`config.mk`:
```
export PLATFORM = asap7
export DESIGN_NAME = ctrl_flow_unit
export DESIGN_NICKNAME = d
export VERILOG_FILES = /design/src/rtl/ctrl_flow_pkg.sv /design/src/rtl/ctrl_flow_unit_lifo_stack.sv /design/src/rtl/ctrl_flow_unit.sv
export SDC_FILE = /design/constraint.sdc
export NUM_CORES = 1
export LEC_CHECK = 0
export BUFFER_PORTS_ARGS = -buffer_cell BUFx2_ASAP7_75t_R
export CORE_ASPECT_RATIO = 0.75
export CORE_UTILIZATION = 60
export CORNER = WC
export DETAILED_ROUTE_END_ITERATION = 6
export PLACE_DENSITY = 0.85
export SYNTH_ARGS = -nofsm -noshare
export SYNTH_HDL_FRONTEND = slang
export SYNTH_SLANG_ARGS = --single-unit
```
`constraint.sdc`:
```
# times in ps, capacitances in fF
create_clock -name clk -period 690 [get_ports clk]
set_input_delay 0 -clock clk [delete_from_list [all_inputs] [get_ports clk]]
set_output_delay 0 -clock clk [all_outputs]
set_load 2 [all_outputs]
```
`src/rtl/ctrl_flow_pkg.sv`:
```
// Shared constants for the execute-stage control-flow unit.
package ctrl_flow_pkg;

  localparam int FLAG_P = 2;
  localparam int FLAG_N = 1;
  localparam int FLAG_Z = 0;

  localparam int ERR_OVF = 0;
  localparam int ERR_UNF = 1;

  localparam int DEF_ADDR_W = 16;
  localparam int DEF_FLAG_W = 3;

endpackage

```
`src/rtl/ctrl_flow_unit_lifo_stack.sv`:
```
// Circular-buffer LIFO with a saturating occupancy count; OVERWRITE=1 drops the oldest entry when full.
module lifo_stack #(
  parameter int WIDTH     = 16,
  parameter int DEPTH     = 8,
  parameter bit OVERWRITE = 1'b0
) (
  input  logic             clk,
  input  logic             rst_n,
  input  logic             push,
  input  logic             pop,
  input  logic [WIDTH-1:0] din,
  output logic [WIDTH-1:0] top,
  output logic             empty,
  output logic             full,
  output logic             overflow,
  output logic             underflow
);
  localparam int PW = (DEPTH > 1) ? $clog2(DEPTH) : 1;
  localparam int CW = $clog2(DEPTH + 1);
  localparam logic [PW-1:0] PTR_MAX = PW'(DEPTH - 1);
  localparam logic [CW-1:0] CNT_MAX = CW'(DEPTH);

  logic [WIDTH-1:0] mem_q [DEPTH];
  logic [WIDTH-1:0] mem_d [DEPTH];
  logic [PW-1:0]    wr_ptr_q, wr_ptr_d, top_ptr;
  logic [CW-1:0]    cnt_q, cnt_d;

  assign empty     = (cnt_q == '0);
  assign full      = (cnt_q == CNT_MAX);
  assign overflow  = push & full;
  assign underflow = pop & empty;
  assign top_ptr   = (wr_ptr_q == '0) ? PTR_MAX : wr_ptr_q - 1'b1;
  assign top       = mem_q[top_ptr];

  // wr_ptr is the next free slot; when full it also marks the oldest entry
  always_comb begin
    mem_d    = mem_q;
    wr_ptr_d = wr_ptr_q;
    cnt_d    = cnt_q;
    if (push && (!full || OVERWRITE)) begin
      mem_d[wr_ptr_q] = din;
      wr_ptr_d        = (wr_ptr_q == PTR_MAX) ? '0 : wr_ptr_q + 1'b1;
      if (!full) cnt_d = cnt_q + 1'b1;
    end else if (pop && !empty) begin
      wr_ptr_d = top_ptr;
      cnt_d    = cnt_q - 1'b1;
    end
  end

  always_ff @(posedge clk or negedge rst_n) begin
    if (!rst_n) begin
      for (int i = 0; i < DEPTH; i++) mem_q[i] <= '0;
      wr_ptr_q <= '0;
      cnt_q    <= '0;
    end else begin
      mem_q    <= mem_d;
      wr_ptr_q <= wr_ptr_d;
      cnt_q    <= cnt_d;
    end
  end

endmodule

```
`src/rtl/ctrl_flow_unit.sv`:
```
// Execute-stage control flow: flag-tested branches, return-address stack, nested interrupts.
module ctrl_flow_unit
  import ctrl_flow_pkg::*;
#(
  parameter int ADDR_W    = DEF_ADDR_W,
  parameter int FLAG_W    = DEF_FLAG_W,
  parameter int RAS_DEPTH = 8,
  parameter int INT_DEPTH = 4
) (
  input  logic                           clk,
  input  logic                           rst_n,
  input  logic                           stall,
  input  logic [ADDR_W-1:0]              pc,
  input  logic [ADDR_W-1:0]              target,
  input  logic                           br,
  input  logic [FLAG_W-1:0]              cond_mask,
  input  logic                           save_addr,
  input  logic                           ret,
  input  logic                           flag_wr,
  input  logic [FLAG_W-1:0]              flag_in,
  input  logic                           int_req,
  input  logic [ADDR_W-1:0]              int_vector,
  input  logic                           err_clr,
  output logic                           branch_taken,
  output logic [ADDR_W-1:0]              branch_addr,
  output logic                           int_ack,
  output logic [$clog2(INT_DEPTH+1)-1:0] int_level,
  output logic [FLAG_W-1:0]              flags,
  output logic [1:0]                     ras_err
);
  localparam int LVL_W  = $clog2(INT_DEPTH + 1);
  localparam int ISTK_W = ADDR_W + FLAG_W;

  logic [FLAG_W-1:0] flags_q, flags_d;
  logic [LVL_W-1:0]  int_level_q, int_level_d;
  logic [1:0]        ras_err_q, ras_err_d;

  logic              int_acc, ret_int, ret_sub, br_tkn, ras_push;
  logic [ADDR_W-1:0] pc_inc, ras_top;
  logic              ras_empty, ras_ovf, ras_unf, unused_ras_full;
  logic [ISTK_W-1:0] istk_top;
  logic              istk_empty, istk_full, istk_ovf, istk_unf, unused_istk;

  assign unused_istk = istk_ovf | istk_unf;
  assign pc_inc      = pc + 1'b1;

  // one-hot event decode in priority order; stall kills everything
  assign int_acc  = ~stall & int_req & ~istk_full;
  assign ret_int  = ~stall & ~int_acc & ret & ~istk_empty;
  assign ret_sub  = ~stall & ~int_acc & ret & istk_empty;
  assign br_tkn   = ~stall & ~int_acc & ~ret & br & (|(cond_mask & flags_q));
  assign ras_push = br_tkn & save_addr;

  lifo_stack #(.WIDTH(ADDR_W), .DEPTH(RAS_DEPTH), .OVERWRITE(1'b1)) u_ras (
    .clk(clk), .rst_n(rst_n), .push(ras_push), .pop(ret_sub), .din(pc_inc),
    .top(ras_top), .empty(ras_empty), .full(unused_ras_full),
    .overflow(ras_ovf), .underflow(ras_unf)
  );

  lifo_stack #(.WIDTH(ISTK_W), .DEPTH(INT_DEPTH), .OVERWRITE(1'b0)) u_int_stk (
    .clk(clk), .rst_n(rst_n), .push(int_acc), .pop(ret_int), .din({pc, flags_q}),
    .top(istk_top), .empty(istk_empty), .full(istk_full),
    .overflow(istk_ovf), .underflow(istk_unf)
  );

  always_comb begin
    branch_taken = int_acc | ret_int | ret_sub | br_tkn;
    int_ack      = int_acc;
    branch_addr  = '0;
    if (int_acc)      branch_addr = int_vector;
    else if (ret_int) branch_addr = istk_top[ISTK_W-1:FLAG_W];
    else if (ret_sub) branch_addr = ras_empty ? pc_inc : ras_top;
    else if (br_tkn)  branch_addr = target;
  end

  always_comb begin
    flags_d     = flags_q;
    int_level_d = int_level_q;
    ras_err_d   = err_clr ? 2'b00 : ras_err_q;
    if (ret_int)                       flags_d = istk_top[FLAG_W-1:0];
    else if (~stall & ~int_acc & flag_wr) flags_d = flag_in;
    if (int_acc)      int_level_d = int_level_q + 1'b1;
    else if (ret_int) int_level_d = int_level_q - 1'b1;
    if (ras_ovf) ras_err_d[ERR_OVF] = 1'b1;
    if (ras_unf) ras_err_d[ERR_UNF] = 1'b1;
  end

  always_ff @(posedge clk or negedge rst_n) begin
    if (!rst_n) begin
      flags_q     <= '0;
      int_level_q <= '0;
      ras_err_q   <= '0;
    end else begin
      flags_q     <= flags_d;
      int_level_q <= int_level_d;
      ras_err_q   <= ras_err_d;
    end
  end

  assign flags     = flags_q;
  assign int_level = int_level_q;
  assign ras_err   = ras_err_q;

endmodule

```
## Word-level counts from Yosys, hierarchy flattened

Index checks and enable logic that the tools add are counted.

- $add $sub $neg: 11
- Multiply operators: 0
- Div/mod/pow operators: 0
- $lt $le $gt $ge: 6
- Equality and inequality tests: 6
- Shifts and indexed selects: 0
- Muxes and demuxes: 38
- Bitwise logic cells: 26
- Reductions and logical operators: 21

Operator list:

| cell | count |
|---|---|
| bitwise mux 128 bit | 1 |
| 2-to-1 mux 16 bit | 8 |
| bitwise mux 76 bit | 1 |
| 2-to-1 mux 19 bit | 3 |
| binary-select mux 16 bit (select 3 bit) | 1 |
| demux 16 bit (select 3 bit) | 1 |
| binary-select mux 19 bit (select 2 bit) | 1 |
| demux 19 bit (select 2 bit) | 1 |
| 2-to-1 mux 3 bit | 11 |
| adder 16 x 1 -> 16 bit, second input constant | 1 |
| AND 1 bit | 13 |
| 2-to-1 mux 4 bit | 3 |
| nonzero test 2 bit | 6 |
| 2-to-1 mux 2 bit | 5 |
| adder 3 x 1 -> 3 bit, second input constant | 3 |
| subtractor 3 x 1 -> 3 bit, second input constant | 3 |
| >= comparator 4 bit, second input constant | 2 |
| inverter 3 -> 4 bit | 2 |
| equality test 3 bit, second input constant | 2 |
| >= comparator 3 bit, second input constant | 2 |
| logical NOT 3 bit | 2 |
| inverter 2 -> 3 bit | 2 |
| logical AND 1 bit | 5 |
| inverter 1 bit | 5 |
| 17 further kinds | 24 |

- Register bits after elaboration: 224
- Latch bits: 0
- RAM bits: 0
- Bits in read-only memories: 0
- Input bits: 63
- Memories: 0

## Longest topological paths before layout

Gate-level depths: netlist (run 1).

- Depth after elaboration: 12
- Mapped depth: 12

## By module

From an unflattened synthesis (run 1), not the netlist that was laid out.

- Cells, all modules: 1279
- Area, all modules: 186.507 um^2

Modules (own cells, without submodules):

| module | times used | cells each | area an instance (um^2) | seq. area each (um^2) |
|---|---|---|---|---|
| lifo_stack (u_ras) | 1 | 673 | 103.489 | 51.176 |
| lifo_stack (u_int_stk) | 1 | 442 | 62.942 | 30.705 |
| ctrl_flow_unit | 1 | 164 | 20.077 | 3.033 |

## Least setup slack after synthesis (run 1)

OpenSTA, ideal clock, no wires.

- Path kind: reg2reg
- From: register u_int_stk.cnt_q[2]
- To: register u_ras.cnt_q[2]
- Setup time: 11.9 ps
- Data arrival time: 521.2 ps
- Data required time: 678.1 ps
- Setup slack: 156.8 ps
- Cell stages (with the launch flop): 12
- Path buffers: 2
- Period minus slack after synthesis: 533.2 ps
- Cells stage by stage: DFFASRHQNx1 -> INVx1 -> AO211x2 -> INVx2 -> BUFx6f -> OR3x1 -> BUFx3 -> FAx1 -> INVx1 -> OR2x2 -> OA211x2 -> AO21x1

- Longest elaborated chain between the ends: 11
- Elaborated cells between the ends (all ways): 17

Ends and longest elaborated chain:

| element | line | source |
|---|---|---|
| from (decl) | ctrl_flow_unit_lifo_stack.sv:26 | `logic [CW-1:0] cnt_q, cnt_d;` |
| from (signal assigned) | ctrl_flow_unit_lifo_stack.sv:58 | `cnt_q <= cnt_d;` |
| equality test 3 bit | ctrl_flow_unit_lifo_stack.sv:29 | `assign full = (cnt_q == CNT_MAX);` |
| inverter 1 bit | ctrl_flow_unit.sv:48 | `assign int_acc = ~stall & int_req & ~istk_full;` |
| AND 1 bit | ctrl_flow_unit.sv:48 |  |
| inverter 1 bit | ctrl_flow_unit.sv:50, ctrl_flow_unit.sv:51 |  |
| AND 1 bit | ctrl_flow_unit.sv:50, ctrl_flow_unit.sv:51 |  |
| AND 1 bit (3 in a row) | ctrl_flow_unit.sv:51 | `assign br_tkn = ~stall & ~int_acc & ~ret & br & (\|(cond_mask & flags_q));` |
| AND 1 bit | ctrl_flow_unit.sv:52 | `assign ras_push = br_tkn & save_addr;` |
| inequality test 2 bit (no source line) / nonzero test 2 bit (equally long branches) | -- |  |
| AND reduction 2 bit (no source line) | -- |  |
| to (signal assigned) | ctrl_flow_unit_lifo_stack.sv:58 |  |
| to (decl) | ctrl_flow_unit_lifo_stack.sv:26 |  |

Several ways; a longest one is shown, not always the timed one.
A chain may end at the register's enable or synchronous reset.

## Worst setup path after layout (run 1)

- From: register u_int_stk.cnt_q[2]
- To: output branch_addr[15]

- Longest elaborated chain between the ends: 12
- Elaborated cells between the ends (all ways): 17

Ends and longest elaborated chain:

| element | line | source |
|---|---|---|
| equality test 3 bit | ctrl_flow_unit_lifo_stack.sv:29 |  |
| inverter 1 bit | ctrl_flow_unit.sv:48 |  |
| AND 1 bit | ctrl_flow_unit.sv:48 |  |
| inverter 1 bit | ctrl_flow_unit.sv:49, ctrl_flow_unit.sv:50, ctrl_flow_unit.sv:51 |  |
| AND 1 bit | ctrl_flow_unit.sv:49, ctrl_flow_unit.sv:50, ctrl_flow_unit.sv:51 |  |
| AND 1 bit (3 in a row) | ctrl_flow_unit.sv:51 |  |
| 2-to-1 mux 16 bit | ctrl_flow_unit.sv:73 | `else if (br_tkn) branch_addr = target;` |
| 2-to-1 mux 16 bit | ctrl_flow_unit.sv:72 | `else if (ret_sub) branch_addr = ras_empty ? pc_inc : ras_top;` |
| 2-to-1 mux 16 bit | ctrl_flow_unit.sv:71 | `else if (ret_int) branch_addr = istk_top[ISTK_W-1:FLAG_W];` |
| 2-to-1 mux 16 bit * | ctrl_flow_unit.sv:70 | `if (int_acc) branch_addr = int_vector;` |
| to (decl) | ctrl_flow_unit.sv:25 | `output logic [ADDR_W-1:0] branch_addr,` |

Every way passes the cells marked *; elsewhere a longest branch is shown, timed or not.

==> Flow_metrics.wiki, run 1 <==
{| class="wikitable"
! Metric !! Value
|-
| Post-Route WL || 4460 um
|-
| Cell chain of the critical path || INVx1, AO211x2, INVx3, BUFx4f, AO222x2, AO221x2, BUFx2
|-
| Max stage delay on crit path || 113 ps
|-
| Initial DRC Count || 439
|-
| Sequential share of the synthesized area || 45.9%
|-
| Netlist area before placement || 185 um2
|-
| Clock latency on the worst-skew pair || 150 ps
|-
| Number of levels in the clock H-tree || 1
|-
| Die extent in x || 22.3 um
|-
| Number of setup violations in the final report || 0
|-
| Post-route clock skew || 12.3 ps
|-
| TritonCTS clock tree || done
|-
| Cell count after synthesis || 1,317
|-
| CP Capture Type || output port
|-
| Total internal power || 948 uW
|-
| Arr. time, crit path || 678 ps
|-
| PwrDens || 6710 nW/um2
|-
| Layout Nets || 1,780
|-
| Final hold violation count || 0
|-
| Pleak || 2150 nW
|-
| Number of maximum-capacitance constraint violations || 0
|-
| Cell type with the highest aggregate area in the netlist || DFFASRHQNx1
|-
| Path type of the worst min-delay path || in -> reg
|-
| Detail Route Antenna Nets || 0
|-
| Avg WL per Cell || 2.41 um
|-
| Number of top-level pins || 89
|-
| Number of distinct library cell variants in the gate-level netlist after synthesis || 39
|-
| Area of the core || 306 um2
|-
| Clock buffers created by TritonCTS || 27
|-
| Layout area overhead || 17.1%
|-
| Period minus WS final || 678 ps
|-
| Final number of max-transition violations || 0
|-
| Fraction of final layout cells with drive strength greater than 1 || 36.5%
|-
| Upper clock frequency limit || 1480 MHz
|-
| Slew @ Worst Pin || 239 ps
|-
| Share of total power in sequential cells || 34.5%
|-
| Wire length of the first global-routing pass || 6800 um
|-
| Crit share post-route || 98.2%
|-
| Residual overflow from global routing || 0
|-
| Maximum fanout along the worst path || 32
|-
| GRT Overall Usage || 13.6%
|-
| HPWL reported at the end of detailed placement || 2720 um
|-
| Vias in the first global route || 12,657
|-
| Placer Congestion || 0.601
|-
| # port buffers || 88
|-
| Power, Total || 1.45 mW
|-
| Leading cell type in the layout, fill and taps excluded || BUFx2
|-
| Starting density of the core || 60.5%
|-
| Combinational share of power || 47.2%
|-
| Critical setup path kind || reg -> out
|-
| Net switching power || 504 uW
|-
| Count of state elements after synthesis || 224
|-
| Via count of the routed design || 14,477
|-
| Worst Slack Setup Final || 12.3 ps
|-
| Root buffer selected by CTS || BUFx4
|-
| Slowest-stage cell, CP || DFFASRHQNx1
|-
| Total number of placement rows || 56
|-
| Top post-synthesis cells by area || DFFASRHQNx1, OA21x2, NAND2x1, AO21x1, OA211x2
|-
| Clock edge transition at the registers on the reported setup and hold paths || 23 ps
|-
| Portion of synthesized cell area occupied by the leading cell type || 45.9%
|-
| Mean post-synth cell area || 0.141 um2
|-
| DR pass1 iterations || 4
|-
| Yosys warning count || 1
|-
| Worst slack at placement || 89.4 ps
|-
| Number of DRC violations after detailed routing || 0
|-
| Utilization after layout || 70.8%
|-
| Maximum vdd ir drop || 3.19 mV
|-
| Startpoint class of the critical path || register
|-
| Pin count of the biggest net entering global routing || 88
|-
| Clock network power share || 18.3%
|-
| Height of the chip || 17.2 um
|-
| Worst Path Buf+Inv || 4
|-
| Status || finished clean
|-
| Avg Vias per Cell || 7.84
|-
| Crit-path leading delay family || compound AO/OA/AOI/OAI gates
|-
| Commonest cells after routing, fill and taps aside || BUFx2, DFFASRHQNx1, TIEHIx1, NAND2x1, OA21x2
|-
| Clk sinks || 224
|-
| Total die area || 384 um2
|-
| Required time at the endpoint of the critical path || 690 ps
|-
| Max clock buf depth || 3
|-
| Aggregate negative setup slack || 0 ps
|-
| Ant. Diodes || 0
|-
| Worst-case headroom to the max-slew limit || 25.2%
|-
| Hold_ws || 10.1 ps
|-
| Sw Share || 34.7%
|}
## final cells by class
type / instances / area [um2]
Clock inverter: 2 / 0.146
Sequential cell: 224 / 84.9
Tie cell: 224 / 9.80
Multi-Input combinational cell: 856 / 86.3
Fill cell: 1423 / 89.4
Tap cell: 112 / 3.27
Clock buffer: 47 / 7.38
Inverter: 137 / 6.08
Timing Repair Buffer: 245 / 18.9
## worst paths after layout
check | from | end | slack (ps) | depth (start not counted)
worst max-delay path | u_int_stk.cnt_q[2] | branch_addr[15] | 12 | 7
worst min-delay path | cond_mask[2] | u_ras.cnt_q[2] | 10 | 5
worst max register to register | u_int_stk.cnt_q[2] | u_ras.mem_q[28] | 81 | 8
worst min register to register | u_int_stk.mem_q[30] | u_int_stk.mem_q[30] | 102 | 2
max in group asynchronous | rst_n | u_int_stk.mem_q[65] | 588 | 6
min in group asynchronous | rst_n | u_ras.mem_q[99] | 18 | 6
## power groups by stage
stage / clock network, mW / logic (mW) / registers (mW)
after global routing: 0.278 / 0.711 / 0.507
final: 0.266 / 0.686 / 0.502
after CTS: 0.266 / 0.665 / 0.501
after global placement: 0 / 0.627 / 0.505
after floorplan: 0 / 0.563 / 0.497
after detailed placement: 0 / 0.634 / 0.506
## state kept, by name (all words and copies together) (netlist names)
signal / flops
u_ras.mem_q: 128
u_int_stk.mem_q: 76
u_ras.cnt_q: 4
flags: 3
int_level: 3
u_int_stk.cnt_q: 3
u_ras.wr_ptr_q: 3
ras_err: 2
u_int_stk.wr_ptr_q: 2
## Yosys cell counts
library cell,instances
DFFASRHQNx1,224
NAND2x1,195
OA21x2,176
AO21x1,160
INVx1,133
BUFx2,77
OA211x2,74
NOR2x1,56
OR3x1,30
AND2x2,27
AND4x1,27
AO222x2,17
AND3x1,16
AO221x1,16
BUFx3,15
XNOR2x2,13
XOR2x2,13
BUFx6f,7
OR4x1,6
OR5x1,5
INVx2,4
OR2x2,4
AND5x1,2
AND5x2,2
FAx1,2
OAI21x1,2
OR3x2,2
AND2x4,1
AO211x2,1
AO221x2,1
AO22x1,1
AO32x1,1
AOI21x1,1
AOI22x1,1
BUFx12f,1
NAND3x1,1
OA222x2,1
OAI22x1,1
TIEHIx1,1
## logic make-up after synthesis
kind of cell,count (synthesis),synth area share (%)
compound gates,453,25.6
xor+xnor,26,2.25
fa+ha+maj,2,0.221
buf+inv,237,7.70
flops,224,45.9
other cells,1,0.0236
simple gates,374,18.4
## stage by stage
| stage | cell area (um2) | cells |
|---|---|---|
| floorplan | 195 | 1540 |
| finish | 217 | 1847 |
| detailed placement | 199 | 1664 |
| global route | 217 | 1847 |
| global placement | 199 | 1664 |
| CTS | 216 | 1839 |
## worst reg2reg max path, stage by stage (launching register included)
cell and delay [ps]:
DFFASRHQNx1 113, INVx1 40, AO211x2 79, INVx3 45
BUFx2 56, OR5x1 72, BUFx2 82, NAND2x1 46
OA21x2 38
## layer usage
| metal | up-vias | global-route usage [%] | routed length (um) |
|---|---|---|---|
| M7 | - | 0 | 0 |
| M6 | 0 | 0 | 0 |
| M4 | 147 | 3.21 | 741 |
| M1 | 5061 | - | - |
| M5 | 0 | 3.10 | 153 |
| M3 | 1472 | 27.6 | 2200 |
| M2 | 7797 | 33.2 | 1360 |
## repair_timing
item | in CTS | in global routing
endpoints found under the hold margin | 292 | 2
hold buffers | 126 | 2
setup endpoints to repair | 15 | 15
gates cloned | 0 | 1
pin swaps | 0 | 2
setup buffers | 0 | 5
No activity file was read; power rests on OpenSTA's default activity.
==> inputs of run 2 (changes only) <==
Settings changed: ABC_AREA from default to 1.
==> Flow_metrics.wiki, run 2 <==
{| class="wikitable"
! Metric !! Value
|-
| Final Instance Area || 221 um2
|-
| Critical setup path kind || reg -> out
|-
| Max stage delay on crit path || 119 ps
|-
| Worst-case headroom to the max-slew limit || 15.0%
|-
| Avg Vias per Cell || 7.26
|-
| Number of top-level pins || 89
|-
| Most used flip-flop cell after synthesis || DFFASRHQNx1
|-
| Startpoint class of the critical path || register
|-
| Total number of placement rows || 57
|-
| Utilization after layout || 69.7%
|-
| Yosys warning count || 1
|-
| Number of maximum-capacitance constraint violations || 0
|-
| Area of the core || 317 um2
|-
| Unrepaired setup endpoints after global routing || false
|-
| Die extent in x || 22.7 um
|-
| Required time at the endpoint of the critical path || 690 ps
|-
| HPWL reported at the end of detailed placement || 2890 um
|-
| Flop2flop setup slack || 110 ps
|-
| Detail Route Antenna Nets || 0
|-
| Worst flop-to-flop path endpoint || u_ras.mem_q[91]
|-
| Fraction of registers with async set/reset || 100%
|-
| Layout Nets || 1,832
|-
| Non-filler cells in the finished layout || 1,900
|-
| Number of levels in the clock H-tree || 1
|-
| Total die area || 397 um2
|-
| Placer Congestion || 0.589
|-
| Power, Total || 1.26 mW
|-
| Vias in the first global route || 12,403
|-
| Worst Slack Setup Final || 22.1 ps
|-
| Height of the chip || 17.5 um
|-
| Dpl cells || 1,760
|-
| Final number of max-transition violations || 0
|-
| Start point of the worst min-delay path || pc[15]
|-
| Aggregate negative setup slack || 0 ps
|-
| Worst R2R Start || u_int_stk.cnt_q[2]
|-
| Crit-path leading delay family || buffers and inverters
|-
| Top post-synthesis cells by area || DFFASRHQNx1, OAI21x1, NAND2x1, NOR2x1, INVx1
|-
| Launching instance or port of the critical path || u_ras.wr_ptr_q[0]
|-
| Via count of the routed design || 13,798
|-
| Arr. time, crit path || 668 ps
|-
| Pleak || 2170 nW
|-
| Slew @ Worst Pin || 272 ps
|-
| Sequential share of the synthesized area || 44.1%
|-
| Fraction of final layout cells with drive strength greater than 1 || 21.6%
|-
| Number of setup violations in the final report || 0
|-
| Flip-flop count of the largest register after layout || 128
|-
| Netlist area before placement || 193 um2
|-
| Registers with the most flip-flops || u_ras.mem_q (128), u_int_stk.mem_q (76), u_ras.cnt_q (4)
|-
| DR pass1 iterations || 4
|-
| Commonest cells after routing, fill and taps aside || INVx1, DFFASRHQNx1, TIEHIx1, BUFx2, NAND2x1
|-
| GRT Overall Usage || 12.7%
|-
| Count of cells along the worst register-to-register path || 10
|-
| Upper clock frequency limit || 1500 MHz
|-
| Residual overflow from global routing || 0
|-
| Hold Path End || u_int_stk.mem_q[75]
|-
| Max clock buf depth || 3
|-
| Path type of the worst min-delay path || in -> reg
|-
| Maximum vdd ir drop || 2.98 mV
|-
| Number of DRC violations after detailed routing || 0
|-
| Most frequent cells after synthesis || INVx1, DFFASRHQNx1, NAND2x1
|-
| Starting density of the core || 60.7%
|-
| Number of distinct library cell variants in the gate-level netlist after synthesis || 41
|-
| Hold_ws || 2.85 ps
|-
| Cell chain of the critical path || BUFx2, NOR2x1, BUFx3, NAND2x1, OAI21x1, AO221x1, OAI21x1, NAND3x1, BUFx2
|-
| PwrDens || 5700 nW/um2
|-
| Slowest-stage cell, CP || DFFASRHQNx1
|-
| Filler Cells Inserted || 1,419
|-
| Final hold violation count || 0
|-
| Status || finished clean
|-
| TritonCTS clock tree || done
|-
| Pin count of the biggest net entering global routing || 82
|-
| Worst Path Buf+Inv || 3
|-
| Cell count after synthesis || 1,382
|-
| Worst slack at placement || 109 ps
|-
| Ant. Diodes || 0
|-
| Portion of synthesized cell area occupied by the leading cell type || 44.1%
|-
| Count leader, synth || INVx1
|-
| Layout area overhead || 14.9%
|-
| Clk sinks || 224
|-
| Avg WL per Cell || 2.19 um
|-
| Clock buffers created by TritonCTS || 27
|-
| Leading cell type in the layout, fill and taps excluded || INVx1
|-
| Post-route clock skew || 14.0 ps
|-
| # port buffers || 88
|-
| Register with the most flip-flops || u_ras.mem_q
|-
| Cell type with the highest aggregate area in the netlist || DFFASRHQNx1
|-
| Wire length of the first global-routing pass || 6490 um
|-
| Area after DPL || 207 um2
|-
| Crit share post-route || 96.8%
|-
| Root buffer selected by CTS || BUFx4
|-
| Maximum fanout along the worst path || 24
|-
| Period minus WS final || 668 ps
|-
| Initial DRC Count || 336
|-
| Hold Path Cell Cnt || 6
|-
| Mean post-synth cell area || 0.139 um2
|-
| Clock latency on the worst-skew pair || 148 ps
|-
| Count of state elements after synthesis || 224
|-
| Clock edge transition at the registers on the reported setup and hold paths || 24 ps
|-
| CP Capture Type || output port
|-
| Post-Route WL || 4160 um
|}
[run 2: power breakdown]
part	switching, mW	internal (mW)	leakage [nW]	total (mW)
sequential	0.0534	0.409	492	0.463
clock	0.107	0.155	136	0.262
combinational	0.306	0.227	1540	0.535
[run 2: layout make-up]
cell class | instances | area, um2 | share of cell area [%]
sequential | 224 | 84.9 | 38.4
inverter | 243 | 10.9 | 4.92
timing repair buffer | 217 | 16.6 | 7.50
multi-input combinational | 830 | 88.3 | 39.9
tap | 114 | 3.32 | 1.50
tie | 224 | 9.80 | 4.43
clock buffer | 47 | 7.28 | 3.29
clock inverter | 1 | 0.0875 | 0.0396
[run 2: worst max-delay path by stage]
stage | end | cells after the start
floorplan | u_ras.cnt_q[2] | 10
global placement | u_ras.cnt_q[2] | 9
detailed placement | u_ras.cnt_q[2] | 9
CTS | branch_addr[5] | 8
global route | branch_addr[5] | 9
finish | branch_addr[5] | 9
[run 2: worst reg2reg max path, stage delays in order (launching register included)]
cell         delay (ps)
DFFASRHQNx1         102
INVx2                33
NAND3x2              22
AOI21x1              33
BUFx2                59
INVx1                35
NOR3x2               35
AND3x1               43
BUFx3                90
NOR2x1               57
AOI21x1              28
[run 2: repair_timing]
item,4_1_cts,5_1_grt
endpoints found under the setup margin,16,14
pin swaps,1,0
cloned,0,0
setup buffers,3,2
hold endpoints to repair,262,7
hold buffers,86,1
[run 2: routing by layer]
metal  wire length, um  part of all wire [%]  track usage [%]  vias up
M5                  93                   2.2             1.74        0
M3                1990                    48             25.1     1195
M1                   -                     -                -     4976
M4                 684                    16             2.70       95
M6                   0                     0                0        0
M7                   0                     0                0        -
M2                1390                    33             33.0     7532
[run 2: kinds of logic (layout without fill, tap and decap cells)]
family,after synthesis,in the layout,share of synthesized area [%]
AO/OA/AOI/OAI,387,387,22.9
XOR/XNOR,24,24,2.01
adder cells (fa/ha/maj),2,2,0.212
buffers and inverters,327,508,10.1
flip-flops,224,224,44.1
other,1,224,0.0227
AND/OR/NAND/NOR,417,417,20.6
==> inputs of run 3 (changes only) <==
Settings changed: CORE_ASPECT_RATIO 0.75 to 0.6.
==> Flow_metrics.wiki, run 3 (synthesized netlist as in run 2, its figures left out) <==
{| class="wikitable"
! Metric !! Value
|-
| HPWL reported at the end of detailed placement || 3070 um
|-
| Starting density of the core || 60.6%
|-
| Required time at the endpoint of the critical path || 690 ps
|-
| Placer Congestion || 0.583
|-
| TritonCTS clock tree || done
|-
| Vias in the first global route || 12,333
|-
| Critical setup path kind || reg -> out
|-
| Layout area overhead || 11.6%
|-
| Registers with the most flip-flops || u_ras.mem_q (128), u_int_stk.mem_q (76), u_ras.cnt_q (4)
|-
| Power, Total || 1.22 mW
|-
| Slew @ Worst Pin || 227 ps
|-
| Pleak || 2090 nW
|-
| Arr. time, crit path || 671 ps
|-
| Clock buffers created by TritonCTS || 13
|-
| DR pass1 iterations || 4
|-
| GRT Overall Usage || 12.9%
|-
| Upper clock frequency limit || 1490 MHz
|-
| Ant. Diodes || 0
|-
| Crit share post-route || 97.2%
|-
| Detail Route Antenna Nets || 0
|-
| # port buffers || 88
|-
| Path type of the worst min-delay path || in -> reg
|-
| Area of combinational cells with multiple inputs || 88.2 um2
|-
| Total die area || 399 um2
|-
| Number of setup violations in the final report || 0
|-
| Die extent in x || 25.1 um
|-
| Wire length of the first global-routing pass || 6560 um
|-
| Max clock buf depth || 3
|-
| Register with the most flip-flops || u_ras.mem_q
|-
| Clock edge transition at the registers on the reported setup and hold paths || 25 ps
|-
| Area of the core || 318 um2
|-
| Maximum vdd ir drop || 2.07 mV
|-
| Total number of placement rows || 51
|-
| Area taken by flip-flops and latches || 84.9 um2
|-
| Unrepaired setup endpoints after global routing || false
|-
| Worst-case headroom to the max-slew limit || 29.1%
|-
| Post-Route WL || 4240 um
|-
| Commonest cells after routing, fill and taps aside || INVx1, DFFASRHQNx1, TIEHIx1, NAND2x1, BUFx2
|-
| Clk sinks || 224
|-
| Height of the chip || 15.9 um
|-
| Post-route clock skew || 10.5 ps
|-
| Root buffer selected by CTS || BUFx8
|-
| Period minus WS final || 671 ps
|-
| Avg WL per Cell || 2.34 um
|-
| Final hold violation count || 0
|-
| Clock latency on the worst-skew pair || 116 ps
|-
| Residual overflow from global routing || 0
|-
| Via count of the routed design || 13,736
|-
| Status || finished clean
|-
| Number of top-level pins || 89
|-
| Initial DRC Count || 289
|-
| Layout Nets || 1,771
|-
| CP Capture Type || output port
|-
| Flip-flop count of the largest register after layout || 128
|-
| Maximum fanout along the worst path || 18
|-
| Pin count of the biggest net entering global routing || 86
|-
| Avg Vias per Cell || 7.57
|-
| Leading cell type in the layout, fill and taps excluded || INVx1
|-
| PwrDens || 5650 nW/um2
|-
| Aggregate negative setup slack || 0 ps
|-
| Startpoint class of the critical path || register
|-
| Final number of max-transition violations || 0
|-
| Number of DRC violations after detailed routing || 0
|-
| Fraction of final layout cells with drive strength greater than 1 || 18.2%
|-
| Number of maximum-capacitance constraint violations || 0
|-
| Filler Cells Inserted || 1,627
|-
| Number of levels in the clock H-tree || 1
|}
## run 3: cell count changes in the layout (fill, tap and decap cells not counted)
| cell | previous run | this run |
|---|---|---|
| AND2x4 | 1 | 0 |
| BUFx10 | 3 | 2 |
| INVx1 | 232 | 233 |
| AND2x2 | 14 | 15 |
| BUFx2 | 205 | 154 |
| BUFx8 | 35 | 9 |
| BUFx4 | 3 | 0 |
| BUFx5 | 4 | 8 |
| INVx3 | 2 | 1 |
| BUFx3 | 11 | 5 |
| INVx5 | 0 | 2 |
| BUFx6f | 3 | 1 |
| BUFx16f | 0 | 10 |
| INVx4 | 1 | 0 |
## run 3: cell type report
class,instances,share of cell area (%)
inverter,243,5.05
clock inverter,2,0.0950
tap,102,1.38
timing repair buffer,170,6.09
sequential,224,39.5
multi-input combinational,830,41.1
tie,224,4.56
clock buffer,19,2.25
## run 3: what timing repair did
action,4_1_cts,5_1_grt
hold buffers,44,0
endpoints found under the hold margin,181,0
setup endpoints to repair,16,8
pin swaps,1,1
setup buffers,3,2
## run 3: report_power, final
| group | internal, mW | switching [mW] | total [mW] |
|---|---|---|---|
| clock | 0.116 | 0.104 | 0.219 |
| combinational | 0.222 | 0.307 | 0.531 |
| sequential | 0.409 | 0.0554 | 0.465 |
## run 3: routing by layer
metal	up-vias	global-route usage [%]	routed length, um
M7	-	0	0
M3	1244	25.4	2010
M1	4842	-	-
M2	7548	33.2	1400
M5	2	1.39	80
M4	98	3.27	748
M6	2	0	0
## run 3: worst paths after layout
check                                       to  depth (start not counted)  slack [ps]                from
min in group asynchronous  u_int_stk.mem_q[67]                          5          10               rst_n
hold reg to reg                u_ras.mem_q[82]                          1          82     u_ras.mem_q[82]
hold / removal                  u_ras.mem_q[1]                          5           2               pc[1]
max in group asynchronous      u_ras.mem_q[31]                          5         603               rst_n
setup / recovery                branch_addr[6]                          7          19   u_ras.wr_ptr_q[1]
setup reg to reg               u_ras.mem_q[16]                          9          43  u_int_stk.cnt_q[1]
## run 3: critical path: stages, from the launching register on
cell	delay, ps
DFFASRHQNx1	139
AND2x2	94
XOR2x2	97
BUFx2	76
OA21x2	50
OAI21x1	18
NAND3x1	36
BUFx2	39
## run 3: through the flow
step	setup slack, ps	hold WS (ps)	area (um2)	std cells	utilization (%)
after floorplan	205	-28.2	202	1605	-
after global routing	8.29	4.60	215	1814	67.7
after detailed placement	90.3	39.2	206	1744	64.9
after global placement	86.9	38.5	206	1744	64.9
after CTS	5.83	3.34	215	1812	67.6
final	19.4	2.39	215	1814	67.7
